Note: the PDK is modified. The flow below ran on IHP SG13G2 with a modified .lib file, in which the cells' delays, pin capacitances and power were randomly rescaled. The results are therefore not those of the original IHP SG13G2. The other PDK files (.lef, .gds, wire RC) are unchanged.

[src/rtl/io_responder_pkg.sv]
// rtl/io_responder_pkg.sv - shared channel encoding and status layout for io_responder
// Purpose: channel select enum, status bit positions, data widths and the
//          keycode read-word formatter shared by the responder slice.
// Ports:   none (package)
package io_responder_pkg;

  localparam int DATA_W  = 15;
  localparam int KEY_W   = 5;
  localparam int COUNT_W = 3;

  typedef enum logic [2:0] {
    CH_NONE   = 3'd0,
    CH_OUT0   = 3'd1,
    CH_OUT1   = 3'd2,
    CH_IN0    = 3'd3,
    CH_KEY    = 3'd4,
    CH_STATUS = 3'd5,
    CH_TIMER  = 3'd6,
    CH_RSVD   = 3'd7
  } io_chan_t;

  localparam int ST_OUT1_VALID = 0;
  localparam int ST_OVERRUN    = 1;
  localparam int ST_KEY_OVF    = 2;
  localparam int ST_TMR_WRAP   = 3;

  // Bit 5 flags "a key is present" so a stored code of 0 is distinguishable
  // from an empty FIFO.
  function automatic logic [DATA_W-1:0] key_word(input logic nonempty,
                                                 input logic [KEY_W-1:0] head);
    return nonempty ? {9'b0, 1'b1, head} : '0;
  endfunction

endpackage

[src/rtl/io_responder_if.sv]
// rtl/io_responder_if.sv - core-side I/O select/data bus
// Purpose: groups the core's read/write channel selects, data and stall.
// Ports:   master = core (drives selects, write data, stall; receives read data)
//          slave  = responder (receives selects; drives combinational read data)
interface io_bus_if;
  import io_responder_pkg::*;

  logic [2:0]        IO_read_sel;
  logic [DATA_W-1:0] IO_read_data;
  logic [2:0]        IO_write_sel;
  logic [DATA_W-1:0] IO_write_data;
  logic              stall;

  modport master (
    output IO_read_sel, IO_write_sel, IO_write_data, stall,
    input  IO_read_data
  );

  modport slave (
    input  IO_read_sel, IO_write_sel, IO_write_data, stall,
    output IO_read_data
  );

endinterface

[src/rtl/io_responder_key_fifo.sv]
// rtl/io_responder_key_fifo.sv - keycode circular buffer
// Purpose: DEPTH-entry (2 or 4) FIFO of 5-bit keycodes with a separate count.
// Ports:   clock, reset (sync active-high); push/din write side;
//          pop/head read side (head valid when !empty); count, full, empty.
module key_fifo
  import io_responder_pkg::*;
#(
  parameter int DEPTH = 4
) (
  input  logic               clock,
  input  logic               reset,
  input  logic               push,
  input  logic [KEY_W-1:0]   din,
  input  logic               pop,
  output logic [KEY_W-1:0]   head,
  output logic [COUNT_W-1:0] count,
  output logic               full,
  output logic               empty
);

  localparam int                 PW      = $clog2(DEPTH);
  localparam logic [COUNT_W-1:0] DEPTH_C = COUNT_W'(DEPTH);

  logic [KEY_W-1:0] mem [DEPTH];
  logic [PW-1:0]    rd_ptr;
  logic [PW-1:0]    wr_ptr;
  logic             do_push;
  logic             do_pop;

  assign empty = (count == '0);
  assign full  = (count == DEPTH_C);
  assign head  = mem[rd_ptr];

  // A pop frees a slot in the same edge, so a full FIFO still accepts a push
  // when it is popped concurrently.
  assign do_pop  = pop && !empty;
  assign do_push = push && (!full || do_pop);

  always_ff @(posedge clock) begin
    if (reset) begin
      rd_ptr <= '0;
      wr_ptr <= '0;
      count  <= '0;
      for (int i = 0; i < DEPTH; i++) mem[i] <= '0;
    end else begin
      if (do_push) begin
        mem[wr_ptr] <= din;
        wr_ptr      <= wr_ptr + 1'b1;
      end
      if (do_pop) rd_ptr <= rd_ptr + 1'b1;
      case ({do_push, do_pop})
        2'b10:   count <= count + 1'b1;
        2'b01:   count <= count - 1'b1;
        default: count <= count;
      endcase
    end
  end

endmodule

[src/rtl/io_responder.sv]
// rtl/io_responder.sv - memory-mapped I/O channel responder
// Purpose: decodes core channel selects; combinational reads, edge-applied
//          writes; output regs, handshaked output port, synchronized
//          discretes, keycode FIFO, W1C status and prescaled timer.
// Ports:   clock, reset (sync active-high); bus (io_bus_if.slave);
//          out0; out1_data/out1_valid/out1_ready handshake; in0_pins (async);
//          key_valid/key_code push; timer_irq (sticky timer-wrap level).
module io_responder
  import io_responder_pkg::*;
#(
  parameter int KEY_DEPTH      = 4,
  parameter int TIMER_PRESCALE = 1024
) (
  input  logic              clock,
  input  logic              reset,
  io_bus_if.slave           bus,
  output logic [DATA_W-1:0] out0,
  output logic [DATA_W-1:0] out1_data,
  output logic              out1_valid,
  input  logic              out1_ready,
  input  logic [DATA_W-1:0] in0_pins,
  input  logic              key_valid,
  input  logic [KEY_W-1:0]  key_code,
  output logic              timer_irq
);

  localparam int             PSW     = (TIMER_PRESCALE > 2) ? $clog2(TIMER_PRESCALE) : 1;
  localparam logic [PSW-1:0] PS_LAST = PSW'(TIMER_PRESCALE - 1);

  io_chan_t            rsel;
  io_chan_t            wsel;
  logic                write_evt;
  logic                pop_evt;
  logic [DATA_W-1:0]   wd;

  logic [DATA_W-1:0]   in0_s1;
  logic [DATA_W-1:0]   in0_s2;
  logic                overrun;
  logic                key_ovf;
  logic                tmr_wrap;
  logic [DATA_W-1:0]   timer;
  logic [PSW-1:0]      presc;

  logic [KEY_W-1:0]    fifo_head;
  logic [COUNT_W-1:0]  fifo_count;
  logic                fifo_full;
  logic                fifo_empty;

  logic                wr_out0, wr_out1, wr_status, wr_timer;
  logic                tick;
  logic                overrun_set, key_ovf_set, wrap_set;
  logic [DATA_W-1:0]   status_word;

  assign rsel = io_chan_t'(bus.IO_read_sel);
  assign wsel = io_chan_t'(bus.IO_write_sel);
  assign wd   = bus.IO_write_data;

  assign write_evt = (wsel != CH_NONE) && !bus.stall;
  assign pop_evt   = (rsel == CH_KEY) && !bus.stall && !fifo_empty;

  assign wr_out0   = write_evt && (wsel == CH_OUT0);
  assign wr_out1   = write_evt && (wsel == CH_OUT1);
  assign wr_status = write_evt && (wsel == CH_STATUS);
  assign wr_timer  = write_evt && (wsel == CH_TIMER);

  // Overrun only when the pending word is lost; a rewrite on the accept edge
  // replaces a word the sink already took.
  assign overrun_set = wr_out1 && out1_valid && !out1_ready;
  assign key_ovf_set = key_valid && fifo_full && !pop_evt;
  assign tick        = (presc == PS_LAST);
  assign wrap_set    = tick && !wr_timer && (timer == 15'h7FFF);

  assign status_word = {8'b0, fifo_count, tmr_wrap, key_ovf, overrun, out1_valid};
  assign timer_irq   = tmr_wrap;

  key_fifo #(.DEPTH(KEY_DEPTH)) u_key_fifo (
    .clock (clock),
    .reset (reset),
    .push  (key_valid),
    .din   (key_code),
    .pop   (pop_evt),
    .head  (fifo_head),
    .count (fifo_count),
    .full  (fifo_full),
    .empty (fifo_empty)
  );

  always_comb begin
    bus.IO_read_data = '0;
    case (rsel)
      CH_OUT0:   bus.IO_read_data = out0;
      CH_OUT1:   bus.IO_read_data = out1_data;
      CH_IN0:    bus.IO_read_data = in0_s2;
      CH_KEY:    bus.IO_read_data = key_word(!fifo_empty, fifo_head);
      CH_STATUS: bus.IO_read_data = status_word;
      CH_TIMER:  bus.IO_read_data = timer;
      default:   bus.IO_read_data = '0;
    endcase
  end

  always_ff @(posedge clock) begin
    if (reset) begin
      out0       <= '0;
      out1_data  <= '0;
      out1_valid <= 1'b0;
      in0_s1     <= '0;
      in0_s2     <= '0;
      overrun    <= 1'b0;
      key_ovf    <= 1'b0;
      tmr_wrap   <= 1'b0;
      timer      <= '0;
      presc      <= '0;
    end else begin
      in0_s1 <= in0_pins;
      in0_s2 <= in0_s1;

      if (wr_out0) out0 <= wd;

      if (wr_out1) begin
        out1_data  <= wd;
        out1_valid <= 1'b1;
      end else if (out1_valid && out1_ready) begin
        out1_valid <= 1'b0;
      end

      if (wr_timer) begin
        timer <= wd;
        presc <= '0;
      end else if (tick) begin
        timer <= timer + 1'b1;
        presc <= '0;
      end else begin
        presc <= presc + 1'b1;
      end

      // Clear first, then set: a same-edge set event wins over W1C.
      if (wr_status && wd[ST_OVERRUN])  overrun  <= 1'b0;
      if (wr_status && wd[ST_KEY_OVF])  key_ovf  <= 1'b0;
      if (wr_status && wd[ST_TMR_WRAP]) tmr_wrap <= 1'b0;
      if (overrun_set) overrun  <= 1'b1;
      if (key_ovf_set) key_ovf  <= 1'b1;
      if (wrap_set)    tmr_wrap <= 1'b1;
    end
  end

endmodule

[src/flat_wrapper.sv]
// flat-port wrapper written by rule: the top's interface ports become plain ports
module io_responder_flat import io_responder_pkg::*;
#(
  parameter int KEY_DEPTH      = 4,
  parameter int TIMER_PRESCALE = 1024
)
  (clock, reset, out0, out1_data, out1_valid, out1_ready, in0_pins, key_valid, key_code, timer_irq, bus_IO_read_sel, bus_IO_write_sel, bus_IO_write_data, bus_stall, bus_IO_read_data);
  io_bus_if bus_i ();
  input  logic clock;
  input  logic reset;
  output logic [DATA_W-1:0] out0;
  output logic [DATA_W-1:0] out1_data;
  output logic out1_valid;
  input  logic out1_ready;
  input  logic [DATA_W-1:0] in0_pins;
  input  logic key_valid;
  input  logic [KEY_W-1:0] key_code;
  output logic timer_irq;
  input wire logic [$bits(bus_i.IO_read_sel)-1:0] bus_IO_read_sel;
  input wire logic [$bits(bus_i.IO_write_sel)-1:0] bus_IO_write_sel;
  input wire logic [$bits(bus_i.IO_write_data)-1:0] bus_IO_write_data;
  input wire logic [$bits(bus_i.stall)-1:0] bus_stall;
  output wire logic [$bits(bus_i.IO_read_data)-1:0] bus_IO_read_data;
  assign bus_i.IO_read_sel = bus_IO_read_sel;
  assign bus_i.IO_write_sel = bus_IO_write_sel;
  assign bus_i.IO_write_data = bus_IO_write_data;
  assign bus_i.stall = bus_stall;
  assign bus_IO_read_data = bus_i.IO_read_data;
  io_responder #(.KEY_DEPTH(KEY_DEPTH), .TIMER_PRESCALE(TIMER_PRESCALE)) u_core (.clock(clock), .reset(reset), .bus(bus_i), .out0(out0), .out1_data(out1_data), .out1_valid(out1_valid), .out1_ready(out1_ready), .in0_pins(in0_pins), .key_valid(key_valid), .key_code(key_code), .timer_irq(timer_irq));
endmodule
[config.mk]
export PLATFORM = ihp-sg13g2
export DESIGN_NAME = io_responder_flat
export DESIGN_NICKNAME = d
export VERILOG_FILES = /design/src/rtl/io_responder_pkg.sv /design/src/rtl/io_responder_if.sv /design/src/rtl/io_responder_key_fifo.sv /design/src/rtl/io_responder.sv /design/src/flat_wrapper.sv
export SDC_FILE = /design/constraint.sdc
export NUM_CORES = 1
export LEC_CHECK = 0
export BUFFER_PORTS_ARGS = -buffer_cell sg13g2_buf_2
export CAP_MARGIN = 10
export CORE_MARGIN = 20
export CORE_UTILIZATION = 40
export CTS_BUF_LIST = sg13g2_buf_8
export DETAILED_ROUTE_END_ITERATION = 8
export LIB_FILES = /design/modified/sg13g2_stdcell_typ_1p20V_25C.lib
export SYNTH_ARGS = -nofsm -noshare
export SYNTH_HDL_FRONTEND = slang
export SYNTH_SLANG_ARGS = --single-unit
[constraint.sdc]
create_clock -name clock -period 1.7 [get_ports clock]
set_input_delay 0.085 -clock clock [delete_from_list [all_inputs] [get_ports clock]]
set_output_delay 0.085 -clock clock [all_outputs]
set_load 0.05 [all_outputs]
[ihp-sg13g2_excerpts/config.mk]
# Some lines of ihp-sg13g2/config.mk
# The design's config.mk overrides what is set with ?=.
export DONT_USE_CELLS += \
sg13g2_lgcp_1 \
sg13g2_sighold \
sg13g2_slgcp_1 \
sg13g2_dfrbp_2
export MIN_ROUTING_LAYER    ?= Metal2
export MAX_ROUTING_LAYER    ?= Metal5
[ihp-sg13g2_excerpts/tech.lef]
# Some lines of ihp-sg13g2/lef/sg13g2_tech.lef
LAYER Metal1
  TYPE ROUTING ;
  DIRECTION HORIZONTAL ;
  PITCH 0.42 ;
  WIDTH 0.16 ;
END Metal1
LAYER Metal2
  TYPE ROUTING ;
  DIRECTION VERTICAL ;
  PITCH 0.48 ;
  WIDTH 0.20 ;
END Metal2
LAYER Metal3
  TYPE ROUTING ;
  DIRECTION HORIZONTAL ;
  PITCH 0.42 ;
  WIDTH 0.20 ;
END Metal3
LAYER Metal4
  TYPE ROUTING ;
  DIRECTION VERTICAL ;
  PITCH 0.48 ;
  WIDTH 0.20 ;
END Metal4
LAYER Metal5
  TYPE ROUTING ;
  DIRECTION HORIZONTAL ;
  PITCH 0.42 ;
  WIDTH 0.20 ;
END Metal5
# Some lines of ihp-sg13g2/lef/sg13g2_stdcell.lef
SITE CoreSite
  CLASS CORE ;
  SIZE 0.48 BY 3.78 ;
END CoreSite
[ihp-sg13g2_excerpts/setRC.tcl]
# Some lines of ihp-sg13g2/setRC.tcl
# Resistance in kohm and capacitance in pF, per um of wire. Final timing uses extracted values instead.
set_layer_rc -layer Metal2 -resistance 2.53519E-03 -capacitance 1.69121E-04
set_layer_rc -layer Metal3 -resistance 1.54329E-03 -capacitance 1.82832E-04
set_layer_rc -layer Metal4 -resistance 6.31424E-04 -capacitance 1.66454E-04
set_layer_rc -layer Metal5 -resistance 6.84051E-04 -capacitance 8.57431E-05
set_wire_rc -signal -resistance 2.07259E-03 -capacitance 1.73072E-04
set_wire_rc -clock -resistance 2.48603E-03 -capacitance 1.44812E-04
[ihp-sg13g2_excerpts/modified/cells.lib]
/* Modified .lib (not the original IHP SG13G2 values) */
/* Excerpt of the modified library that the flow read. It holds, for a selection of cell families,
   the type with the most instances after synthesis of the first run. Some cells of the worst setup
   path after synthesis of the first run are included. Some of that path's arcs have their delay
   table, with only the index points near the path's slews and loads. Further tables are examples,
   with their first few index points only. Other cells, attributes and tables are omitted. */
/* /design/modified/sg13g2_stdcell_typ_1p20V_25C.lib (modified) */
library (sg13g2_stdcell_typ_1p20V_25C) {
  delay_model : table_lookup;
  capacitive_load_unit (1,pf);
  leakage_power_unit : "1pW";
  time_unit : "1ns";
  voltage_unit : "1V";
  nom_voltage : 1.2;
  power_lut_template (POWER_7x7ds1) {
    variable_1 : input_transition_time;
    variable_2 : total_output_net_capacitance;
  }
  lu_table_template (TIMING_DELAY_7x7ds1) {
    variable_1 : input_net_transition;
    variable_2 : total_output_net_capacitance;
  }
  power_lut_template (passive_POWER_7x1ds1) {
    variable_1 : input_transition_time;
  }
  cell (sg13g2_a21oi_1) {
    area : 9.072;
    cell_leakage_power : 80.1339;
    pin (Y) {
      direction : "output";
      function : "!((A1*A2)+B1)";
      timing () {
        related_pin : "A1";
        timing_sense : negative_unate;
        timing_type : combinational;
        cell_rise (TIMING_DELAY_7x7ds1) {
          index_1 ("0.0186, 0.0966, 0.174");
          index_2 ("0.001, 0.0234");
          values ( \
            "0.0272079, 0.103648", \
            "0.0421357, 0.122474", \
            "0.0503072, 0.138302" \
          );
        }
      }
    }
    pin (A1) {
      direction : "input";
      capacitance : 0.00470172;
    }
    pin (A2) {
      direction : "input";
      capacitance : 0.0047572;
    }
    pin (B1) {
      direction : "input";
      capacitance : 0.00449013;
    }
  }
  cell (sg13g2_and2_1) {
    area : 9.072;
    cell_leakage_power : 132.106;
    pin (X) {
      direction : "output";
      function : "(A*B)";
    }
    pin (A) {
      direction : "input";
      capacitance : 0.00294937;
    }
    pin (B) {
      direction : "input";
      capacitance : 0.0029419;
    }
  }
  cell (sg13g2_and3_1) {
    area : 12.7008;
    pin (X) {
      direction : "output";
      function : "(A*B*C)";
      timing () {
        related_pin : "A";
        timing_sense : positive_unate;
        timing_type : combinational;
        cell_fall (TIMING_DELAY_7x7ds1) {
          index_1 ("0.0186, 0.0966, 0.174");
          index_2 ("0.001, 0.0234");
          values ( \
            "0.0518847, 0.10093", \
            "0.0817398, 0.13205", \
            "0.10088, 0.152622" \
          );
        }
      }
    }
    pin (A) {
      direction : "input";
      capacitance : 0.00294144;
    }
    pin (B) {
      direction : "input";
      capacitance : 0.00291672;
    }
    pin (C) {
      direction : "input";
      capacitance : 0.00292608;
    }
  }
  cell (sg13g2_buf_1) {
    area : 7.2576;
    cell_leakage_power : 71.7061;
    pin (X) {
      direction : "output";
      function : "A";
    }
    pin (A) {
      direction : "input";
      capacitance : 0.00325928;
    }
  }
  cell (sg13g2_buf_4) {
    area : 14.5152;
    pin (X) {
      direction : "output";
      function : "A";
      timing () {
        related_pin : "A";
        timing_sense : positive_unate;
        timing_type : combinational;
        cell_fall (TIMING_DELAY_7x7ds1) {
          index_1 ("0.0966, 0.174");
          index_2 ("0.001, 0.0936");
          values ( \
            "0.0648993, 0.107286", \
            "0.0809413, 0.124684" \
          );
        }
      }
    }
    pin (A) {
      direction : "input";
      capacitance : 0.0053311;
    }
  }
  cell (sg13g2_dfrbpq_1) {
    area : 48.9888;
    cell_leakage_power : 459.464;
    pin (Q) {
      direction : "output";
      function : "IQ";
      timing () {
        related_pin : "CLK";
        timing_sense : non_unate;
        timing_type : rising_edge;
        cell_rise (TIMING_DELAY_7x7ds1) {
          index_1 ("0.0186, 0.0966");
          index_2 ("0.001, 0.0234, 0.039");
          values ( \
            "0.107855, 0.152874, 0.182762", \
            "0.133779, 0.179194, 0.209162" \
          );
        }
      }
    }
    pin (CLK) {
      direction : "input";
      capacitance : 0.00368367;
      internal_power () {
        rise_power (passive_POWER_7x1ds1) {
          index_1 ("0.0186, 0.0966");
          values ( \
            "0.0079537, 0.00767556" \
          );
        }
      }
    }
    pin (D) {
      direction : "input";
      capacitance : 0.00188809;
    }
    pin (RESET_B) {
      direction : "input";
      capacitance : 0.00676526;
    }
    ff (IQ,IQN) {
      clear : "RESET_B'";
      clocked_on : "CLK";
      next_state : "D";
    }
  }
  cell (sg13g2_inv_1) {
    area : 5.4432;
    cell_leakage_power : 58.593;
    pin (Y) {
      direction : "output";
      function : "!(A)";
      timing () {
        related_pin : "A";
        timing_sense : negative_unate;
        timing_type : combinational;
        cell_rise (TIMING_DELAY_7x7ds1) {
          index_1 ("0.0186, 0.0966");
          index_2 ("0.001, 0.0234, 0.039");
          values ( \
            "0.0195365, 0.0806521, 0.12173", \
            "0.0378417, 0.12101, 0.163725" \
          );
        }
      }
    }
    pin (A) {
      direction : "input";
      capacitance : 0.00381371;
    }
  }
  cell (sg13g2_mux2_1) {
    area : 18.144;
    cell_leakage_power : 270.973;
    pin (X) {
      direction : "output";
      function : "(!S*A0)+(S*A1)";
      timing () {
        related_pin : "A0";
        timing_sense : positive_unate;
        timing_type : combinational;
        cell_rise (TIMING_DELAY_7x7ds1) {
          index_1 ("0.0186, 0.0966");
          index_2 ("0.001, 0.0234");
          values ( \
            "0.0614324, 0.116346", \
            "0.0890472, 0.144219" \
          );
        }
      }
      internal_power () {
        related_pin : "S";
        rise_power (POWER_7x7ds1) {
          index_1 ("0.0186, 0.0966");
          index_2 ("0.001, 0.0234");
          values ( \
            "0.00571837, 0.00595814", \
            "0.00566082, 0.00588844" \
          );
        }
      }
    }
    pin (A0) {
      direction : "input";
      capacitance : 0.00344788;
    }
    pin (A1) {
      direction : "input";
      capacitance : 0.00357692;
    }
    pin (S) {
      direction : "input";
      capacitance : 0.00626238;
    }
  }
  cell (sg13g2_nand2_1) {
    area : 7.2576;
    cell_leakage_power : 50.3723;
    pin (Y) {
      direction : "output";
      function : "!(A*B)";
      internal_power () {
        related_pin : "B";
        rise_power (POWER_7x7ds1) {
          index_1 ("0.0186, 0.0966, 0.174");
          index_2 ("0.001, 0.0234, 0.039");
          values ( \
            "0.00122762, 0.00132047, 0.00130493", \
            "0.00113161, 0.0012348, 0.00123807", \
            "0.00120483, 0.00119599, 0.00121934" \
          );
        }
      }
    }
    pin (A) {
      direction : "input";
      capacitance : 0.00349198;
    }
    pin (B) {
      direction : "input";
      capacitance : 0.00360353;
    }
  }
  cell (sg13g2_nand4_1) {
    area : 10.8864;
    pin (Y) {
      direction : "output";
      function : "!(A*B*C*D)";
      timing () {
        related_pin : "A";
        timing_sense : negative_unate;
        timing_type : combinational;
        cell_fall (TIMING_DELAY_7x7ds1) {
          index_1 ("0.174, 0.3294");
          index_2 ("0.001, 0.0234");
          values ( \
            "0.110856, 0.329992", \
            "0.139591, 0.395478" \
          );
        }
      }
      timing () {
        related_pin : "B";
        timing_sense : negative_unate;
        timing_type : combinational;
        cell_fall (TIMING_DELAY_7x7ds1) {
          index_1 ("0.0186, 0.0966");
          index_2 ("0.001, 0.0234");
          values ( \
            "0.0776333, 0.271626", \
            "0.105844, 0.306535" \
          );
        }
      }
    }
    pin (A) {
      direction : "input";
      capacitance : 0.00347395;
    }
    pin (B) {
      direction : "input";
      capacitance : 0.00364251;
    }
    pin (C) {
      direction : "input";
      capacitance : 0.00366517;
    }
    pin (D) {
      direction : "input";
      capacitance : 0.0036292;
    }
  }
  cell (sg13g2_nor2b_1) {
    area : 9.072;
    cell_leakage_power : 125.048;
    pin (Y) {
      direction : "output";
      function : "!(A+!B_N)";
    }
    pin (A) {
      direction : "input";
      capacitance : 0.00374205;
    }
    pin (B_N) {
      direction : "input";
      capacitance : 0.00290039;
    }
  }
  cell (sg13g2_nor4_2) {
    area : 21.7728;
    pin (Y) {
      direction : "output";
      function : "!(A+B+C+D)";
      timing () {
        related_pin : "B";
        timing_sense : negative_unate;
        timing_type : combinational;
        cell_rise (TIMING_DELAY_7x7ds1) {
          index_1 ("0.0186, 0.0966");
          index_2 ("0.001, 0.0468");
          values ( \
            "0.0883137, 0.316403", \
            "0.109371, 0.338564" \
          );
        }
      }
    }
    pin (A) {
      direction : "input";
      capacitance : 0.00737137;
    }
    pin (B) {
      direction : "input";
      capacitance : 0.00731796;
    }
    pin (C) {
      direction : "input";
      capacitance : 0.00726024;
    }
    pin (D) {
      direction : "input";
      capacitance : 0.00708348;
    }
  }
  cell (sg13g2_o21ai_1) {
    area : 9.072;
    cell_leakage_power : 84.8488;
    pin (Y) {
      direction : "output";
      function : "!((A1+A2)*B1)";
      timing () {
        related_pin : "A1";
        timing_sense : negative_unate;
        timing_type : combinational;
        cell_rise (TIMING_DELAY_7x7ds1) {
          index_1 ("0.0186, 0.0966");
          index_2 ("0.001, 0.0234");
          values ( \
            "0.043447, 0.145358", \
            "0.0619764, 0.166421" \
          );
        }
      }
    }
    pin (A1) {
      direction : "input";
      capacitance : 0.00421444;
    }
    pin (A2) {
      direction : "input";
      capacitance : 0.00417575;
    }
    pin (B1) {
      direction : "input";
      capacitance : 0.00401204;
    }
  }
  cell (sg13g2_or2_1) {
    area : 9.072;
    pin (X) {
      direction : "output";
      function : "(A+B)";
      timing () {
        related_pin : "B";
        timing_sense : positive_unate;
        timing_type : combinational;
        cell_fall (TIMING_DELAY_7x7ds1) {
          index_1 ("0.174, 0.3294, 0.6408");
          index_2 ("0.001, 0.0234");
          values ( \
            "0.154709, 0.228584", \
            "0.191083, 0.268279", \
            "0.241165, 0.325777" \
          );
        }
      }
    }
    pin (A) {
      direction : "input";
      capacitance : 0.00330813;
    }
    pin (B) {
      direction : "input";
      capacitance : 0.00307814;
    }
  }
  cell (sg13g2_or4_1) {
    area : 14.5152;
    cell_leakage_power : 121.627;
    pin (X) {
      direction : "output";
      function : "(A+B+C+D)";
    }
    pin (A) {
      direction : "input";
      capacitance : 0.00346772;
    }
    pin (B) {
      direction : "input";
      capacitance : 0.00334618;
    }
    pin (C) {
      direction : "input";
      capacitance : 0.00330228;
    }
    pin (D) {
      direction : "input";
      capacitance : 0.00319227;
    }
  }
  cell (sg13g2_tiehi) {
    area : 7.2576;
    cell_leakage_power : 35.4203;
    pin (L_HI) {
      direction : "output";
      function : "1";
    }
  }
  cell (sg13g2_xor2_1) {
    area : 14.5152;
    cell_leakage_power : 182.969;
    pin (X) {
      direction : "output";
      function : "(A^B)";
      timing () {
        related_pin : "A";
        timing_sense : non_unate;
        timing_type : combinational;
        cell_rise (TIMING_DELAY_7x7ds1) {
          index_1 ("0.0186, 0.0966");
          index_2 ("0.001, 0.0234, 0.039");
          values ( \
            "0.038172, 0.123934, 0.182671", \
            "0.0567707, 0.145449, 0.204378" \
          );
        }
      }
    }
    pin (A) {
      direction : "input";
      capacitance : 0.00608999;
    }
    pin (B) {
      direction : "input";
      capacitance : 0.00544375;
    }
  }
}
# results with the modified .lib
# Use of the excerpt's cells after synthesis of the first run
[synth_cells_by_type] cell_type="dfrbpq_1" count=118 area_um2=5780.7
[synth_cells_by_type] cell_type="nand2_1" count=95 area_um2=689.5
[synth_cells_by_type] cell_type="nor2b_1" count=58 area_um2=526.2
[synth_cells_by_type] cell_type="a21oi_1" count=57 area_um2=517.1
[synth_cells_by_type] cell_type="mux2_1" count=38 area_um2=689.5
[synth_cells_by_type] cell_type="buf_1" count=36 area_um2=261.3
[synth_cells_by_type] cell_type="o21ai_1" count=29 area_um2=263.1
[synth_cells_by_type] cell_type="and2_1" count=15 area_um2=136.1
[synth_cells_by_type] cell_type="inv_1" count=15 area_um2=81.6
[synth_cells_by_type] cell_type="xor2_1" count=14 area_um2=203.2
[synth_cells_by_type] cell_type="nand4_1" count=7 area_um2=76.2
[synth_cells_by_type] cell_type="and3_1" count=5 area_um2=63.5
[synth_cells_by_type] cell_type="nor4_2" count=3 area_um2=65.3
[synth_cells_by_type] cell_type="or4_1" count=2 area_um2=29.0
[synth_cells_by_type] cell_type="or2_1" count=2 area_um2=18.1
[synth_cells_by_type] cell_type="buf_4" count=1 area_um2=14.5
[synth_cells_by_type] cell_type="tiehi" count=1 area_um2=7.3
[synth_cells_by_type] cell_type="types not in the excerpt (14)" count=98 area_um2=1102.6
[synth_cells_by_type] cell_type="total" count=594 area_um2=10524.7

# Slew, load and delay along the worst setup path after synthesis of the first run
# Ideal clock, no wire load.
[synth_launch] path_type="flip-flop to flip-flop" launch_clock_arrival_ns=0.0000
[synth_arcs] cell_type="dfrbpq_1" pins="CLK->Q" edges="rise->rise" in_slew_ns=0.0000 load_cap_pF=0.0206 cell_delay_ns=0.1409 t_out_ns=0.1409
[synth_arcs] cell_type="nand4_1" pins="B->Y" edges="rise->fall" in_slew_ns=0.0636 load_cap_pF=0.0051 cell_delay_ns=0.1302 t_out_ns=0.2710
[synth_arcs] cell_type="buf_4" pins="A->X" edges="fall->fall" in_slew_ns=0.1067 load_cap_pF=0.0354 cell_delay_ns=0.0828 t_out_ns=0.3538
[synth_arcs] cell_type="nor4_2" pins="B->Y" edges="fall->rise" in_slew_ns=0.0285 load_cap_pF=0.0299 cell_delay_ns=0.2352 t_out_ns=0.5890
[synth_arcs] cell_type="nand4_1" pins="A->Y" edges="rise->fall" in_slew_ns=0.2566 load_cap_pF=0.0118 cell_delay_ns=0.2416 t_out_ns=0.8306
[synth_arcs] cell_type="or2_1" pins="B->X" edges="fall->fall" in_slew_ns=0.2123 load_cap_pF=0.0076 cell_delay_ns=0.1858 t_out_ns=1.0164
[synth_arcs] cell_type="and3_1" pins="A->X" edges="fall->fall" in_slew_ns=0.0513 load_cap_pF=0.0019 cell_delay_ns=0.0664 t_out_ns=1.0828
[synth_path_end] t_arrival_ns=1.0828 t_required_ns=1.6194 path_slack_ns=0.5366

# results with the modified .lib
==> results of run 1 <==
## worst register-to-register path: stages (launching register included)
cell      delay [ns]
dfrbpq_1        0.15
nand4_1         0.21
nor4_2          0.15
buf_1           0.13
nand4_1         0.22
or2_1           0.19
and3_1          0.07
## flip-flops by register name, indices dropped and copies added, names as in the netlist, named ones only
signal	flops
u_core.in0_s1	15
u_core.presc	10
u_core.overrun	1
u_core.u_key_fifo.count	3
u_core.in0_s2	15
u_core.key_ovf	1
u_core.timer	15
u_core.u_key_fifo.mem	20
u_core.out1_data	15
u_core.out1_valid	1
u_core.timer_irq	1
u_core.u_key_fifo.rd_ptr	2
u_core.u_key_fifo.wr_ptr	2
u_core.out0	15
## cells by family (layout without fill, tap and decap cells)
family / Yosys count / in the layout / synth area share, %
muxes: 43 / 43 / 8.361
buffers and inverters: 52 / 219 / 3.396
other: 1 / 118 / 0.06896
DFF: 118 / 118 / 54.92
xor gates and xnor gates: 26 / 26 / 3.586
and+or+nand+nor: 251 / 251 / 20.48
AOI/OAI and AO/OA: 103 / 103 / 9.183
## repair_timing
item / in CTS / in global routing
hold buffers: 15 / 0
setup endpoints to repair: 0 / 0
hold endpoints to repair: 15 / 0
## metal layers
layer | wire, um | GRT usage, %
Metal3 | 9107 | 10.74
Metal2 | 12710 | 19.95
Metal4 | 743 | 0.06437
Metal5 | 7 | 0
## power by group through the flow
stage	clock network (W)	logic, W	registers, W
global route	0.00369	0.000464	0.00285
CTS	0.00354	0.000420	0.00284
finish	0.00351	0.000425	0.00284
global placement	0	0.000389	0.00285
floorplan	0	0.000245	0.00286
detailed placement	0	0.000396	0.00286
## cell usage in the layout, fill, tap and decap left out, types with 14 or more instances in the layout
cell type      Yosys  final
nor2b_1           58     58
dfrbpq_1         118    118
nor2_1            34     34
buf_2              0     92
a22oi_1           16     16
tiehi              1    118
dlygate4sd3_1      0     15
xor2_1            14     14
buf_8              0     49
nand2_1           95     95
buf_1             36     38
and2_1            15     15
inv_1             15     25
o21ai_1           29     29
mux2_1            38     38
a21oi_1           57     57
## area by class of cell
cell class	count	share of cell area (%)
Sequential cell	118	42.31
Clock inverter	10	0.3984
Multi-Input combinational cell	423	32.05
Tie cell	118	6.267
Timing Repair Buffer	145	9.919
Inverter	15	0.5975
Clock buffer	49	8.458
## how the worst max path moves through the flow
| stage | slack (ns) | cells past startpoint | from | endpoint |
|---|---|---|---|---|
| 2_1_floorplan | 0.54 | 6 | u_core.presc[0] | u_core.timer[14] |
| 3_3_place_gp | 0.49 | 6 | bus_IO_read_sel[0] | u_core.u_key_fifo.mem[2][2] |
| 3_5_place_dp | 0.45 | 6 | bus_IO_read_sel[0] | u_core.u_key_fifo.mem[2][1] |
| 4_1_cts | 0.43 | 4 | u_core.u_key_fifo.count[2] | bus_IO_read_data[5] |
| 5_1_grt | 0.35 | 4 | u_core.u_key_fifo.count[2] | bus_IO_read_data[5] |
| 6_report | 0.44 | 4 | u_core.u_key_fifo.count[2] | bus_IO_read_data[5] |
## stage by stage
| step | hold WS, ns | util (%) | power, W | std cells | instance area (um^2) |
|---|---|---|---|---|---|
| after floorplan | 0.1550 | - | 0.003110 | 711 | 11370 |
| after global placement | 0.1820 | 47.54 | 0.003242 | 804 | 12210 |
| after detailed placement | 0.1820 | 47.54 | 0.003253 | 804 | 12210 |
| after CTS | 0.01053 | 53.21 | 0.006808 | 878 | 13660 |
| after global routing | 0.008676 | 53.21 | 0.007003 | 878 | 13660 |
| final | 0.02124 | 53.21 | 0.006780 | 878 | 13660 |
==> metrics.txt, run 1 <==
grt total ovfl 0; Mean Syn Cell Area ~18 um^2; fin. max-slew vios 0; slew of the pin with the lowest slew margin between 0.4 and 0.5 ns; buffer depth of the longest clock path 3; top post-synthesis cells by area dfrbpq_1, mux2_1, nand2_1, nor2b_1, a21oi_1; Worst Skew ~0.0044 ns; CP endpoint kind output port; setup TNS 0 ns; Yosys reg bits ~120; Comb power frac around 6.3%; drt first pass iters 4; largest area contributor in the netlist dfrbpq_1; Hold Path Sink u_core.out1_data[6]; Mapped Area roughly 11000 um^2; DIE HEIGHT roughly 200 um; CTS tree done; Fmax around 790 MHz; area growth from synthesis to layout 29.82%; crit-path cells nor3_1 -> nor3_1 -> nand2b_1 -> buf_2; LEAKAGE about 540 nW; Cells after Synth slightly below 600; Final ANT Viol Nets 0; RSZ-0062 raised after global routing false; Slew HR between 80% and 90%; Net Switching about 0.0016 W; Sw Share 22.98%; Tmin final ~1.3 ns; Vias/cell 5.500; row cnt 42; n_diodes 0; CTS Sinks approximately 120; maxcap violations 0; Sequential Area about 5800 um^2; total CTS buffers 49; failing checks max-fanout violations; Worst R2R End u_core.timer[14]; crit path DAT 1.18 ns; Largest stage delay, worst path between 0.3 and 0.4 ns; Setup Viol. Count Final 0; Final Hold Vio Count 0; initial antenna violation count 0; first-pass GRT wire length approximately 35 mm; die area roughly 40000 um^2; most frequent cell after synthesis dfrbpq_1; CP max FO 7; top cell type's share of synthesized area around 55%; H-tree depth 5; CP top delay family simple AND/OR/NAND/NOR gates; layout cell share with drive strength beyond 1 between 15 and 20%; CP startpoint kind flop; Worst Reg-to-Reg Cells 6; Seq pwr share between 40% and 50%; reg2reg setup slack ~0.50 ns; CP Buf/Inv Count 1; number of I/O port buffers approximately 90; GP Congestion ~0.53; die width between 200 and 250 um; YS warnings 1; commonest cells in the netlist dfrbpq_1, nand2_1, nor2b_1; drt wl/cell between 20 and 30 um; Pint roughly 0.0052 W; worst hold-check path type in -> reg; Reg-to-Reg Start u_core.presc[0]; Tcrit/Tclk final roughly three quarters; DP HPWL ~17 mm; area of the multi-input gates 4380 um^2; Root Driver buf_8; number of fill cells in the layout 1461; Worst-path clk slew approximately 0.020 ns; Crit path required time approximately 1.6 ns; # IOs slightly above 90; initial cell density of the core 40.98%; most used cell, CP nor3_1; initial drt markers ~230; Vias around 4800; Skew-Pair Late Insertion Delay approximately 0.21 ns; Nets 916; DRC Markers 0; hold_sp bus_IO_write_data[6]; sequential fraction of the synthesis area ~55%; Routed WL between 20 and 25 mm; vias in the first global route ~5000; WHS Path Cells 3; pwr/cell area approximately 500 nW/um^2; Synth Flop Type dfrbpq_1; worst slack at placement approximately 0.45 ns; Peak VDD IR slightly above 9000 uV; kind of critical path reg -> out; max-fanout violation count 1; Global Route Usage Sum approximately 7.4%; largest net degree at the start of global routing 17; Yosys cell types 31; post-cts gate resize count 0; status finished with violations; Post-CTS Setup Inserts 0; CP max-delay cell nor3_1; num tapcells 0; fin worst setup slack 0.4376 ns; clock share of power between 50% and 60%; core area roughly 26000 um^2
Note: power is estimated with default switching activity, not from simulation.
==> run 2, diff against run 1 <==
==> constraint.sdc (replaced) <==
create_clock -name clock -period 1.2 [get_ports clock]
set_input_delay 0.06 -clock clock [delete_from_list [all_inputs] [get_ports clock]]
set_output_delay 0.06 -clock clock [all_outputs]
set_load 0.05 [all_outputs]
# results with the modified .lib
==> metrics.txt, run 2 (synthesis gave the netlist of run 1 again) <==
slew of the pin with the lowest slew margin 0.3441 ns (-0.1460 ns); Global Route Usage Sum 7.332% (-0.092 points); pwr/cell area 682.6 nW/um^2 (+38%); crit path DAT 1.02 ns (-0.16 ns); Worst R2R End u_core.u_key_fifo.mem[0][3]; maxcap violations 0 (unchanged); row cnt 42 (unchanged); Skew-Pair Late Insertion Delay 0.21 ns (about the same); Hold Path Sink u_core.out1_data[5]; grt total ovfl 0 (unchanged); most frequent cells in the layout dfrbpq_1, tiehi, nand2_1, buf_2, nor2b_1; Vias 4856 (+0.56%); WL Metal2 12.26 mm (-3.6%); Peak VDD IR 16120 uV (+75%); fin cells 909 (+3.5%); hold_sp bus_IO_write_data[5]; vias in the first global route 5075 (+2.1%); # IOs 93 (unchanged); setup TNS 0 ns (unchanged); initial antenna violation count 0 (unchanged); largest net degree at the start of global routing 17 (unchanged); worst hold-check path type in -> reg; max reg flops 20 (unchanged); n_diodes 0 (unchanged); num tapcells 0 (unchanged); Final Hold Vio Count 0 (unchanged); drt first pass iters 4 (unchanged); number of I/O port buffers 92 (unchanged); kind of critical path reg -> out; drt wl/cell 24.27 um (-5.6%); Setup Viol. Count Final 0 (unchanged); post-placement cell count 816 (+1.5%); buffer depth of the longest clock path 3 (unchanged); area growth from synthesis to layout 33.60%; Root Driver buf_8; reg2reg setup slack 0.14 ns (-0.36 ns); routed length on Metal3 8.950 mm (-1.7%); Reg-to-Reg Start u_core.u_key_fifo.count[1]; Fmax around 900 MHz; die width 202.2 um (unchanged); die area 40890 um^2 (unchanged); Slew HR 86.28% (+5.8 points); Routed WL 22.06 mm (-2.2%); Vias/cell 5.342 (-2.9%); initial drt markers 245 (+6.1%); H-tree depth 5 (unchanged); Worst Skew 0.004205 ns (-0.0001782 ns); CP max FO 7 (unchanged); status finished with violations; Final ANT Viol Nets 0 (unchanged); failing checks max-fanout violations; Top reg by flops u_core.u_key_fifo.mem; max-fanout violation count 1 (unchanged); CP endpoint kind output port; GP Congestion 0.5287 (-0.32%); Tmin final about 1.1 ns; Nets 947 (+3.4%); fin worst setup slack 0.1164 ns (-0.3212 ns); initial cell density of the core 40.98% (unchanged); first-pass GRT wire length 34.49 mm (-0.48%); core area 25680 um^2 (unchanged); CTS Sinks 118 (unchanged); DRC Markers 0 (unchanged); Worst-path clk slew 0.02 ns (about the same); Crit path required time 1.14 ns (-0.48 ns); Worst Reg-to-Reg Cells 6 (unchanged); fin. max-slew vios 0 (unchanged); worst slack at placement 0.05307 ns (-0.3981 ns); CTS tree done; LEAKAGE 527.9 nW (-1.4%); CP startpoint kind flop; DP HPWL 17.53 mm (+0.23%); Metal4 wire len 856 um (+15%); total CTS buffers 49 (unchanged); WHS Path Cells 3 (unchanged); RSZ-0062 raised after global routing false; layout cell share with drive strength beyond 1 16.50% (-0.35 points); Tcrit/Tclk final 90.30%; DIE HEIGHT 202.2 um (unchanged)
[run 2: cell count changes in the layout (fill, tap and decap cells not counted), sizes merged]
cell,previous run,this run
buf,179,192
dlygate4sd3,15,33
[run 2: where the power goes]
group | internal (W) | switching (W) | total, W
combinational | 0.000254 | 0.000390 | 0.000644
clock | 0.00322 | 0.00171 | 0.00493
sequential | 0.00396 | 0.0000671 | 0.00403
total | 0.00743 | 0.00216 | 0.00960
[run 2: critical path: stages, from the launching register on]
cell	delay [ns]
dfrbpq_1	0.17
nor3_1	0.21
nor3_1	0.09
buf_1	0.10
a22oi_1	0.05
nand2_1	0.09
buf_2	0.10
[run 2: worst max-delay path by stage]
stage          cells after the start                        from                           to  slack (ns)
6_report                           6  u_core.u_key_fifo.count[2]          bus_IO_read_data[3]        0.12
5_1_grt                            6  u_core.u_key_fifo.count[2]          bus_IO_read_data[3]        0.02
4_1_cts                            6  u_core.u_key_fifo.count[2]          bus_IO_read_data[3]        0.09
3_5_place_dp                       7          bus_IO_read_sel[0]  u_core.u_key_fifo.mem[0][4]        0.05
3_3_place_gp                       7          bus_IO_read_sel[0]  u_core.u_key_fifo.mem[0][4]        0.07
2_1_floorplan                      6             u_core.presc[0]             u_core.timer[14]        0.04
[run 2: cell type report]
type                            instances  area, um^2
Multi-Input combinational cell        423        4380
Inverter                               15       81.65
Clock buffer                           49        1156
Fill cell                            1407       11620
Tie cell                              118       856.4
Clock inverter                         10       54.43
Timing Repair Buffer                  176        1753
Sequential cell                       118        5781
[run 2: through the flow]
step                power, W  utilization [%]  area (um^2)  hold slack [ns]
CTS                 0.009650            54.73        14050        0.0007388
global route        0.009934            54.75        14060         0.004064
finish              0.009598            54.75        14060          0.01419
global placement    0.004600            47.92        12310           0.1715
floorplan           0.004406                -        11370           0.1300
detailed placement  0.004613            47.92        12310           0.1728
[run 2: what timing repair did]
item | in CTS | in global routing
hold buffers | 33 | 0
gates resized for setup | 0 | 0
setup buffers | 0 | 1
setup endpoints to repair | 0 | 1
hold endpoints to repair | 44 | 0
[run 2: per-layer routing]
metal	part of all wire [%]	vias to the layer above	global-route usage, %
Metal1	-	2614	-
Metal4	3.9	0	0.2575
Metal3	41	107	10.99
Metal5	0	-	0
Metal2	56	2135	19.02
==> run 3, diff against run 2 <==
--- a/config.mk
+++ b/config.mk
@@ -5,6 +5,7 @@
 export SDC_FILE = /design/constraint.sdc
 export NUM_CORES = 1
 export LEC_CHECK = 0
+export ABC_AREA = 1
 export BUFFER_PORTS_ARGS = -buffer_cell sg13g2_buf_2
 export CAP_MARGIN = 10
 export CORE_MARGIN = 20
# results with the modified .lib
==> metrics.txt, run 3 <==
Worst R2R End u_core.timer[13]; crit path from u_core.timer[1]; Peak VDD IR 16380 uV (+1.6%); Skew-Pair Late Insertion Delay 0.21 ns (about the same); fin worst setup slack -0.05375 ns (-0.1701 ns); # IOs 93 (unchanged); GP Congestion 0.5453 (+3.1%); n_diodes 0 (unchanged); area growth from synthesis to layout 42.85%; DP HPWL 17.07 mm (-2.6%); Cells after Synth 608 (+2.4%); top cell type's share of synthesized area 58.03% (+3.1 points); crit path to u_core.timer[13]; first-pass GRT wire length 34.24 mm (-0.73%); Metal3 Resource Use GR 12.71% (+1.7 points); Crit path required time 1.33 ns (+0.19 ns); buffer depth of the longest clock path 3 (unchanged); CP Buf/Inv Count 2 (unchanged); GR Util Metal4 0.1370% (-0.12 points); CP endpoint kind flop; Final ANT Viol Nets 0 (unchanged); WP depth 11 (+5); Vias/cell 5.298 (-0.82%); kind of critical path reg -> reg; Final Hold Vio Count 0 (unchanged); initial cell density of the core 40.83% (-0.15 points); Routed WL 22.63 mm (+2.6%); Mapped Area 9963 um^2 (-5.3%); Tcrit/Tclk final 104.5% (+14 points); vias in the first global route 5219 (+2.8%); crit path DAT 1.38 ns (+0.36 ns); post-placement cell count 855 (+4.8%); Vias 5224 (+7.6%); Worst-path clk slew 0.02 ns (about the same); Largest stage delay, worst path 0.17 ns (-0.04 ns); YS warnings 1 (unchanged); commonest cells in the netlist dfrbpq_1, a21oi_1, inv_1; H-tree depth 5 (unchanged); Overall Power 0.009732 W (+1.4%); Global Route Usage Sum 7.644% (+0.31 points); fin cells 986 (+8.5%); Tmin final 1.254 ns (+0.1701 ns); max-fanout violation count 1 (unchanged); Worst Reg-to-Reg Cells 11 (+5); initial drt markers 237 (-3.3%); Top reg by flops u_core.u_key_fifo.mem; failing checks max-fanout violations, negative setup slack; Yosys reg bits 118 (unchanged); CP max FO 3 (-4); crit-path cells nand2_2 -> nor4_2 -> nand3_1 -> buf_2 -> nor3_2 -> nand3_1 -> buf_2 -> nor3_2 -> a21oi_2 -> o21ai_1 -> a21oi_1; total CTS buffers 49 (unchanged); grt total ovfl 0 (unchanged); DIE HEIGHT 197.8 um (-2.2%); sequential fraction of the synthesis area 58.03% (+3.1 points); drt wl/cell 22.95 um (-5.4%); largest area contributor in the netlist dfrbpq_1; LEAKAGE 474.0 nW (-10%); Setup Viol. Count Final 2 (+2); layout cell share with drive strength beyond 1 23.23% (+6.7 points); CP startpoint kind flop; CP top delay family simple AND/OR/NAND/NOR gates; slew of the pin with the lowest slew margin 0.2891 ns (-0.05497 ns); GR peak layer Metal2; initial antenna violation count 0 (unchanged); CTS Sinks 118 (unchanged); max reg flops 20 (unchanged); number of I/O port buffers 92 (unchanged); worst hold-check path type in -> reg; reg2reg setup slack -0.05 ns (-0.19 ns); Root Driver buf_8; row cnt 41 (-2.4%); num tapcells 0 (unchanged); DRC Markers 0 (unchanged); Slew HR 88.47% (+2.2 points); core area 24400 um^2 (-5.0%); Reg-to-Reg Start u_core.timer[1]; pwr/cell area 683.8 nW/um^2 (+0.18%); Synth Flop Type dfrbpq_1; CP max-delay cell nor4_2; most frequent cells in the layout tiehi, buf_2, dfrbpq_1, buf_1, inv_1; CTS tree done; Yosys cell types 30 (-3.2%); maxcap violations 0 (unchanged); commonest non-fill, non-tap cell in the layout tiehi; drt first pass iters 4 (unchanged); most frequent cell after synthesis dfrbpq_1; Fmax 797.6 MHz (-14%); fin. max-slew vios 0 (unchanged); RSZ-0062 raised after global routing true; status finished with violations; die width 197.8 um (-2.2%); Mean Syn Cell Area 16.39 um^2 (-7.5%); GRT Metal2 Usage 18.37% (-0.66 points); Worst Skew 0.005145 ns (+0.0009397 ns); largest net degree at the start of global routing 17 (unchanged); Nets 1023 (+8.0%); die area 39130 um^2 (-4.3%); top post-synthesis cells by area dfrbpq_1, a21oi_1, o21ai_1, nand2_1, a22oi_1
==> run 3: changes by cell type in the layout (fill, tap and decap cells not counted), sizes merged, moves of 21 or more <==
cell / delta
inv: +62
buf: +55
mux2: -38
o21ai: +36
nand2: -29
a22oi: +23
a21oi: +21
==> run 3: logic make-up (layout without fill, tap and decap cells) <==
logic type	Yosys count	after routing	synth area share, %
buffers and inverters	104	365	6.393
xor gates and xnor gates	7	7	1.020
and+or+nand+nor	189	189	16.17
AOI/OAI and AO/OA	189	189	18.31
other	1	118	0.07286
DFF	118	118	58.03
==> run 3: area by class of cell <==
cell class	instances	area, um^2
Clock buffer	49	1156
Clock inverter	11	59.88
Fill cell	1304	10170
Inverter	76	431.8
Multi-Input combinational cell	385	3690
Sequential cell	118	5797
Tie cell	118	856.4
Timing Repair Buffer	229	2241
==> run 3: metrics by stage <==
step / setup WS [ns] / hold WS (ns) / cell area (um^2) / util [%] / setup TNS [ns]
floorplan: -0.08789 / 0.1300 / 10860 / - / -0.2266
global placement: 0.001711 / 0.1712 / 11970 / 49.04 / 0
detailed placement: -0.03144 / 0.1723 / 11970 / 49.04 / -0.4410
CTS: 0.0005755 / 0.003145 / 13800 / 56.57 / 0
global route: -0.1164 / 0.004544 / 14230 / 58.33 / -1.502
finish: -0.05375 / 0.01761 / 14230 / 58.33 / -0.09986
==> run 3: how the worst min path moves through the flow <==
| stage | start | to | cells after the start |
|---|---|---|---|
| 6_report | key_code[3] | u_core.u_key_fifo.mem[2][3] | 3 |
| 5_1_grt | bus_IO_write_data[5] | u_core.timer[5] | 3 |
| 4_1_cts | bus_IO_write_data[12] | u_core.out1_data[12] | 3 |
| 3_5_place_dp | in0_pins[11] | u_core.in0_s1[11] | 2 |
| 3_3_place_gp | in0_pins[10] | u_core.in0_s1[10] | 2 |
| 2_1_floorplan | in0_pins[0] | u_core.in0_s1[0] | 1 |
==> run 3: report_power, final <==
part,switching [W],internal [W],total (W)
Clock,0.00175,0.00322,0.00498
Sequential,0.0000670,0.00398,0.00405
Combinational,0.000463,0.000248,0.000710
Total,0.00228,0.00745,0.00973
==> run 3: worst reg2reg max path, stage by stage (launching register included) <==
cell and delay [ns]:
dfrbpq_2 0.14, nand2_2 0.08, nor4_2 0.17, nand3_1 0.15
buf_2 0.08, nor3_2 0.09, nand3_1 0.12, buf_2 0.07
nor3_2 0.12, a21oi_2 0.05, o21ai_1 0.07, a21oi_1 0.04
==> run 3: routing by layer <==
| metal | up-vias | wire length [um] |
|---|---|---|
| Metal1 | 2773 | - |
| Metal4 | 0 | 916 |
| Metal2 | 2320 | 11400 |
| Metal3 | 131 | 10320 |
| Metal5 | - | 0 |
==> run 3: timing repair <==
| item | 4_1_cts | 5_1_grt |
|---|---|---|
| endpoints found under the hold margin | 46 | 0 |
| setup buffers | 10 | 31 |
| setup endpoints to repair | 25 | 53 |
| resized for setup | 10 | 43 |
| hold buffers | 31 | 0 |
| pin swaps | 8 | 26 |
